File: config.mk
export PLATFORM = asap7
export DESIGN_NAME = int_fp_mac_flat
export DESIGN_NICKNAME = d
export VERILOG_FILES = /design/src/rtl/int_fp_mac_if.sv /design/src/rtl/int_fp_mac.sv /design/src/flat_wrapper.sv
export SDC_FILE = /design/constraint.sdc
export NUM_CORES = 2
export LEC_CHECK = 0
export ABC_AREA = 1
export BUFFER_PORTS_ARGS = -buffer_cell BUFx2_ASAP7_75t_R
export CAP_MARGIN = 20
export CORE_ASPECT_RATIO = 1.2
export CORE_MARGIN = 2
export CORE_UTILIZATION = 40
export CORNER = TC
export DETAILED_ROUTE_END_ITERATION = 8
export GPL_ROUTABILITY_DRIVEN = 0
export PLACE_DENSITY = 0.55
export REMOVE_ABC_BUFFERS = 1
export SLEW_MARGIN = 30
export SYNTH_ARGS = -nofsm -noshare
export SYNTH_HDL_FRONTEND = slang
export SYNTH_SLANG_ARGS = --single-unit
File: constraint.sdc
# times in ps, capacitances in fF
create_clock -name clk -period 1920 [get_ports clk]
set_input_delay 384 -clock clk [delete_from_list [all_inputs] [get_ports clk]]
set_output_delay 384 -clock clk [all_outputs]
set_load 3 [all_outputs]
File: src/rtl/int_fp_mac_if.sv
// Operand, configuration and result signals between a stream source/sink and int_fp_mac.
interface int_fp_mac_if;
  logic [15:0] in_a;
  logic [15:0] in_b;
  logic        in_valid_a;
  logic        in_valid_b;
  logic        config_en;
  logic        float_int;
  logic [15:0] data_num;
  logic        out_valid;
  logic [15:0] mac_out;

  modport master (
    output in_a, in_b, in_valid_a, in_valid_b, config_en, float_int, data_num,
    input  out_valid, mac_out
  );

  modport slave (
    input  in_a, in_b, in_valid_a, in_valid_b, config_en, float_int, data_num,
    output out_valid, mac_out
  );
endinterface

File: src/rtl/int_fp_mac.sv
// Multiply-accumulate engine, INT16 (40-bit accumulator, saturated output) or FP16
// (RNE, flush-to-zero). Pipeline: product at accept edge, accumulate one edge later,
// result register one edge after that. rst_n is an active-high asynchronous reset.
module int_fp_mac (
  input  logic        clk,
  input  logic        rst_n,
  int_fp_mac_if.slave bus
);

  localparam logic [15:0] FP_QNAN = 16'h7E00;
  localparam logic [14:0] FP_INF  = 15'h7C00;

  // FP16 multiply, round-to-nearest-even, subnormals in and out flushed to signed zero.
  function automatic logic [15:0] fp_mul(input logic [15:0] a, input logic [15:0] b);
    logic              sr, a_nan, b_nan, a_inf, b_inf, a_zero, b_zero;
    logic              g, st, up;
    logic [21:0]       p;
    logic [9:0]        m;
    logic [10:0]       mr;
    logic signed [7:0] e;
    logic [15:0]       res;
    sr     = a[15] ^ b[15];
    a_nan  = (&a[14:10]) & (|a[9:0]);
    b_nan  = (&b[14:10]) & (|b[9:0]);
    a_inf  = (&a[14:10]) & ~(|a[9:0]);
    b_inf  = (&b[14:10]) & ~(|b[9:0]);
    a_zero = ~(|a[14:10]);
    b_zero = ~(|b[14:10]);
    p = {11'd0, 1'b1, a[9:0]} * {11'd0, 1'b1, b[9:0]};
    e = $signed({3'b000, a[14:10]}) + $signed({3'b000, b[14:10]}) - 8'sd15;
    if (p[21]) begin
      m  = p[20:11];
      g  = p[10];
      st = |p[9:0];
      e  = e + 8'sd1;
    end else begin
      m  = p[19:10];
      g  = p[9];
      st = |p[8:0];
    end
    up = g & (st | m[0]);
    mr = {1'b0, m} + {10'd0, up};
    if (mr[10]) e = e + 8'sd1;
    if (a_nan | b_nan | (a_inf & b_zero) | (b_inf & a_zero)) res = FP_QNAN;
    else if (a_inf | b_inf)                                   res = {sr, FP_INF};
    else if (a_zero | b_zero)                                 res = {sr, 15'd0};
    else if (e >= 8'sd31)                                     res = {sr, FP_INF};
    else if (e <= 8'sd0)                                      res = {sr, 15'd0};
    else                                                      res = {sr, e[4:0], mr[9:0]};
    return res;
  endfunction

  // FP16 add with guard/round/sticky alignment, RNE, flush-to-zero on underflow.
  function automatic logic [15:0] fp_add(input logic [15:0] a, input logic [15:0] b);
    logic              a_nan, b_nan, a_inf, b_inf, a_zero, b_zero, stk, up;
    logic [15:0]       big, sml, res;
    logic [13:0]       mb, ms, x;
    logic [14:0]       sum;
    logic [4:0]        d;
    logic [10:0]       mr;
    logic signed [7:0] e;
    a_nan  = (&a[14:10]) & (|a[9:0]);
    b_nan  = (&b[14:10]) & (|b[9:0]);
    a_inf  = (&a[14:10]) & ~(|a[9:0]);
    b_inf  = (&b[14:10]) & ~(|b[9:0]);
    a_zero = ~(|a[14:10]);
    b_zero = ~(|b[14:10]);
    big = (a[14:0] >= b[14:0]) ? a : b;
    sml = (a[14:0] >= b[14:0]) ? b : a;
    mb  = {1'b1, big[9:0], 3'b000};
    ms  = {1'b1, sml[9:0], 3'b000};
    d   = big[14:10] - sml[14:10];
    stk = 1'b0;
    if (d >= 5'd14) begin
      ms = 14'd1;
    end else begin
      stk = |(ms & ((14'd1 << d) - 14'd1));
      ms  = (ms >> d) | {13'd0, stk};
    end
    e   = $signed({3'b000, big[14:10]});
    sum = 15'd0;
    if (big[15] == sml[15]) begin
      sum = {1'b0, mb} + {1'b0, ms};
      if (sum[14]) begin
        x = sum[14:1] | {13'd0, sum[0]};
        e = e + 8'sd1;
      end else begin
        x = sum[13:0];
      end
    end else begin
      x = mb - ms;
      for (int i = 0; i < 13; i++) begin
        if ((x != 14'd0) && !x[13]) begin
          x = x << 1;
          e = e - 8'sd1;
        end
      end
    end
    up = x[2] & ((|x[1:0]) | x[3]);
    mr = {1'b0, x[12:3]} + {10'd0, up};
    if (mr[10]) e = e + 8'sd1;
    if (a_nan | b_nan | (a_inf & b_inf & (a[15] ^ b[15]))) res = FP_QNAN;
    else if (a_inf)                                          res = {a[15], FP_INF};
    else if (b_inf)                                          res = {b[15], FP_INF};
    else if (a_zero & b_zero)                                res = {a[15] & b[15], 15'd0};
    else if (a_zero)                                         res = b;
    else if (b_zero)                                         res = a;
    else if (x == 14'd0)                                     res = 16'h0000;
    else if (e >= 8'sd31)                                    res = {big[15], FP_INF};
    else if (e <= 8'sd0)                                     res = {big[15], 15'd0};
    else                                                     res = {big[15], e[4:0], mr[9:0]};
    return res;
  endfunction

  function automatic logic [15:0] sat16(input logic [39:0] v);
    logic [15:0] res;
    if ($signed(v) > 40'sd32767)       res = 16'h7FFF;
    else if ($signed(v) < -40'sd32768) res = 16'h8000;
    else                               res = v[15:0];
    return res;
  endfunction

  logic        cfg_mode_q, cfg_mode_d;
  logic [15:0] cfg_num_q, cfg_num_d;
  logic [15:0] cnt_q, cnt_d;
  logic        pend_clr_q, pend_clr_d;
  logic        p_vld_q, p_vld_d;
  logic        p_last_q, p_last_d;
  logic        p_first_q, p_first_d;
  logic        p_mode_q, p_mode_d;
  logic [31:0] prod_q, prod_d;
  logic [39:0] acc_q, acc_d;
  logic        acc_mode_q, acc_mode_d;
  logic        o_pend_q, o_pend_d;
  logic        out_valid_q, out_valid_d;
  logic [15:0] mac_out_q, mac_out_d;

  logic        cfg_load, cfg_chg, accept;
  logic [31:0] a_sx, b_sx;

  // Accept stage: config load, pair counting, product formation.
  always_comb begin
    cfg_load   = bus.config_en && (cnt_q == 16'd0);
    cfg_mode_d = cfg_load ? bus.float_int : cfg_mode_q;
    cfg_num_d  = cfg_load ? bus.data_num : cfg_num_q;
    cfg_chg    = cfg_load && ((bus.float_int != cfg_mode_q) || (bus.data_num != cfg_num_q));
    accept     = bus.in_valid_a && bus.in_valid_b;
    a_sx       = {{16{bus.in_a[15]}}, bus.in_a};
    b_sx       = {{16{bus.in_b[15]}}, bus.in_b};
    prod_d     = cfg_mode_d ? {16'd0, fp_mul(bus.in_a, bus.in_b)} : (a_sx * b_sx);
    p_mode_d   = cfg_mode_d;
    p_vld_d    = accept;
    cnt_d      = cnt_q;
    p_last_d   = 1'b0;
    // First pair of a batch, or first pair after a config change, overwrites the accumulator.
    p_first_d  = cfg_chg || pend_clr_q || ((cfg_num_d != 16'd0) && (cnt_q == 16'd0));
    if (accept) begin
      if (cfg_num_d == 16'd0) begin
        p_last_d = 1'b1;
      end else if (cnt_q == cfg_num_d - 16'd1) begin
        cnt_d    = 16'd0;
        p_last_d = 1'b1;
      end else begin
        cnt_d = cnt_q + 16'd1;
      end
    end
    // A clear that lands with no pair must still take effect on the next product.
    if (accept)       pend_clr_d = 1'b0;
    else if (cfg_chg) pend_clr_d = 1'b1;
    else              pend_clr_d = pend_clr_q;
  end

  // Accumulate stage and output formatting.
  always_comb begin
    acc_d      = acc_q;
    acc_mode_d = acc_mode_q;
    if (p_vld_q) begin
      acc_mode_d = p_mode_q;
      if (p_mode_q)
        acc_d = {24'd0, p_first_q ? prod_q[15:0] : fp_add(acc_q[15:0], prod_q[15:0])};
      else
        acc_d = (p_first_q ? 40'd0 : acc_q) + {{8{prod_q[31]}}, prod_q};
    end else if (cfg_chg) begin
      acc_d = 40'd0;
    end
    o_pend_d    = p_vld_q && p_last_q;
    out_valid_d = o_pend_q;
    mac_out_d   = mac_out_q;
    if (o_pend_q) mac_out_d = acc_mode_q ? acc_q[15:0] : sat16(acc_q);
  end

  // Pipeline and configuration registers.
  always_ff @(posedge clk or posedge rst_n) begin
    if (rst_n) begin
      cfg_mode_q  <= 1'b0;
      cfg_num_q   <= 16'd0;
      cnt_q       <= 16'd0;
      pend_clr_q  <= 1'b0;
      p_vld_q     <= 1'b0;
      p_last_q    <= 1'b0;
      p_first_q   <= 1'b0;
      p_mode_q    <= 1'b0;
      prod_q      <= 32'd0;
      acc_q       <= 40'd0;
      acc_mode_q  <= 1'b0;
      o_pend_q    <= 1'b0;
      out_valid_q <= 1'b0;
      mac_out_q   <= 16'd0;
    end else begin
      cfg_mode_q  <= cfg_mode_d;
      cfg_num_q   <= cfg_num_d;
      cnt_q       <= cnt_d;
      pend_clr_q  <= pend_clr_d;
      p_vld_q     <= p_vld_d;
      p_last_q    <= p_last_d;
      p_first_q   <= p_first_d;
      p_mode_q    <= p_mode_d;
      prod_q      <= prod_d;
      acc_q       <= acc_d;
      acc_mode_q  <= acc_mode_d;
      o_pend_q    <= o_pend_d;
      out_valid_q <= out_valid_d;
      mac_out_q   <= mac_out_d;
    end
  end

  assign bus.out_valid = out_valid_q;
  assign bus.mac_out   = mac_out_q;

endmodule

File: src/flat_wrapper.sv
// flat-port wrapper written by rule: the top's interface ports become plain ports
module int_fp_mac_flat 
  (clk, rst_n, bus_in_a, bus_in_b, bus_in_valid_a, bus_in_valid_b, bus_config_en, bus_float_int, bus_data_num, bus_out_valid, bus_mac_out);
  int_fp_mac_if bus_i ();
  input  logic clk;
  input  logic rst_n;
  input wire logic [$bits(bus_i.in_a)-1:0] bus_in_a;
  input wire logic [$bits(bus_i.in_b)-1:0] bus_in_b;
  input wire logic [$bits(bus_i.in_valid_a)-1:0] bus_in_valid_a;
  input wire logic [$bits(bus_i.in_valid_b)-1:0] bus_in_valid_b;
  input wire logic [$bits(bus_i.config_en)-1:0] bus_config_en;
  input wire logic [$bits(bus_i.float_int)-1:0] bus_float_int;
  input wire logic [$bits(bus_i.data_num)-1:0] bus_data_num;
  output wire logic [$bits(bus_i.out_valid)-1:0] bus_out_valid;
  output wire logic [$bits(bus_i.mac_out)-1:0] bus_mac_out;
  assign bus_i.in_a = bus_in_a;
  assign bus_i.in_b = bus_in_b;
  assign bus_i.in_valid_a = bus_in_valid_a;
  assign bus_i.in_valid_b = bus_in_valid_b;
  assign bus_i.config_en = bus_config_en;
  assign bus_i.float_int = bus_float_int;
  assign bus_i.data_num = bus_data_num;
  assign bus_out_valid = bus_i.out_valid;
  assign bus_mac_out = bus_i.mac_out;
  int_fp_mac u_core (.clk(clk), .rst_n(rst_n), .bus(bus_i));
endmodule
==> impl_metrics.ini <==
[run_status]
status = finished clean

[worst_setup_path]
cpMaxStageDelayCell = FAx1
start_kind = register
cp_common_cell = AOI21x1
cp_max_fo = 21
critical_path_class = register to register
arrival_ps = 1839
required_ps = 1978
cp_slowest_stage_delay_ps = 96
end_kind = register

[synth]
synth_ff_type = DFFASRHQNx1
yosys.area_share.simple = 0.3140
syn_area_um2 = 467.4
yosysMostFrequentCell = INVx1
synth-seq-area-share = 0.1038
synth_compound_area_frac = 0.2062
synth_top_area_frac = 0.1336
synth_comb_area_leader = simple AND/OR/NAND/NOR gates
yosys.area_share.xor_xnor = 0.1232
synth_common_cells = INVx1 (856), NAND2x1 (427), NOR2x1 (409), AND2x2 (348), FAx1 (306)
netlist_instances = 4300
syn_avg_cell_area_um2 = 0.1087
ys_warn_count = 1
synth.ff_latch_count = 128
yosys.area.top_type = FAx1
synth_cell_types = 43
synth_fa_ha_area_frac = 0.1381
async_reset_ff_frac = 1.000
yosys-top-cells-area = FAx1 (13%), DFFASRHQNx1 (10%), XOR2x2 (10%)

[clock_tree]
cts_hold_buf = 0
cts-root-buf = BUFx8
cts_buffer_depth = 2
clock_latency_ps = 84
htreeDepth = 4
cts_resized = 0
clk_pin_slew_ps = 12
cts_buffers = 17
cts_tree = built
cts_setup_buffers = 0
cts_sinks = 128

[die]
core.rowCount = 138
core_um2 = 1159
die_w_um = 35.20
dieArea_um2 = 1459
die_y_um = 41.45
start_util = 0.4033
ios = 71

[sta]
whs_ps = 43.25
clock_skew_ps = 11.15
finalWorstSetupSlack_ps = 138.4
rsz0062_at_grt = false
fin_crit_ps = 1782
timing.final.max_slew_violations = 0
final_hold_viol_count = 0
max_freq_mhz = 561.3
setup-violations-final = 0
slew_headroom = 0.3282
fin_crit_sh = 0.9279
fin_setup_tns_ps = 0
tightest_slew_ps = 215.0

[grt]
grt_use_total = 0.08727
grt_pass1_wl_mm = 16.61
overflow = 0
grt_pass1_vias = 31050
grt_max_degree = 75

[drt]
post_drt_wl_per_cell_um = 2.239
viasPerCell = 7.039
drc = 0
routed_wl_mm = 10.53
wl_m4_um = 656
drt-initial-drc-count = 775
antenna_left = 0
first_pass_iters = 4
dr_total_vias = 33110
m2Wirelength_mm = 3.937
wl_m3_mm = 5.774

[placement]
hpwl_mm = 9.041
port-buffer-count = 70
place_ws_ps = 81.26

[worst_hold_path]
min_path_type = register to register

[layout]
final_nets = 4705
num_antenna_cells = 0
syn2layout_area_growth_pct = 3.163
layout-drive-gt1-share = 0.2318

[flow_run]
drv_cap = 0
[logic make-up after synthesis]
| logic type | after synthesis |
|---|---|
| compound gates | 870 |
| xor+xnor | 359 |
| fa+ha+maj | 322 |
| buf+inv | 1066 |
| flops | 128 |
| other cells | 1 |
| simple gates | 1554 |
[worst max-delay path, delay by kind of cell (launching register included)]
kind / cells / cell delay [ps]
simple gates: 20 / 585
flops: 1 / 82
compound gates: 15 / 345
buf+inv: 13 / 403
fa+ha+maj: 2 / 128
xor+xnor: 3 / 172
[stage by stage]
| stage | area [µm²] | cells | utilization |
|---|---|---|---|
| after global routing | 482.2 | 4703 | 0.4161 |
| final | 482.2 | 4703 | 0.4161 |
| after detailed placement | 475.1 | 4672 | 0.4100 |
| after floorplan | 458.0 | 4234 | - |
| after global placement | 475.1 | 4672 | 0.4100 |
| after CTS | 482.2 | 4703 | 0.4161 |
[cell type report]
| type | instances | area [µm²] |
|---|---|---|
| fill | 6302 | 676.8 |
| multi-input combinational | 3105 | 365.3 |
| sequential | 128 | 48.52 |
| inverter | 873 | 38.61 |
| tap | 346 | 10.09 |
| timing repair buffer | 92 | 7.028 |
| clock buffer | 21 | 6.124 |
| tie | 128 | 5.599 |
| clock inverter | 10 | 0.9040 |
[cell usage in the layout (no fill, tap or decap), types with 25 or more instances in the layout]
cell type      n
NAND2x1      427
BUFx2         70
TIEHIx1      128
AOI22x1       33
NOR3x1        25
AOI21x1      226
AND2x2       348
INVx1        855
NAND3x1       78
OR3x1         41
FAx1         306
OAI21x1      209
XNOR2x2       66
AND3x1       124
AO21x1       205
DFFASRHQNx1  128
XOR2x2       292
OA21x2        84
AO32x1        62
NOR2x1       409
[worst paths after layout]
kind	to	slack (ps)	depth (start not counted)	from
hold / removal	u_core.o_pend_q	43	1	u_core.p_last_q
hold reg to reg	u_core.o_pend_q	43	1	u_core.p_last_q
setup reg to reg	u_core.acc_q[3]	138	53	u_core.acc_q[10]
min in group asynchronous	u_core.cfg_num_q[11]	329	2	rst_n
max in group asynchronous	u_core.prod_q[24]	1396	3	rst_n
setup / recovery	u_core.acc_q[3]	138	53	u_core.acc_q[10]
[sequential cells by signal, indices dropped and copies added (netlist names)]
signal / flops
u_core.p_vld_q: 1
u_core.p_last_q: 1
u_core.o_pend_q: 1
u_core.bus.out_valid: 1
u_core.pend_clr_q: 1
u_core.cfg_mode_q: 1
u_core.bus.mac_out: 16
u_core.prod_q: 32
u_core.acc_q: 40
u_core.p_first_q: 1
u_core.acc_mode_q: 1
u_core.cfg_num_q: 16
u_core.cnt_q: 16
[metal layers]
metal	vias to the layer above	track usage	part of all wire
M6	0	0	0
M1	12720	-	-
M7	-	0	0
M4	101	0.01189	0.062
M5	0	0.01216	0.015
M3	1231	0.1986	0.55
M2	19060	0.1954	0.37
Power is left out: the tool's default activity adds up to more than one toggle a clock period on the data nets, which glitch-free logic cannot reach.
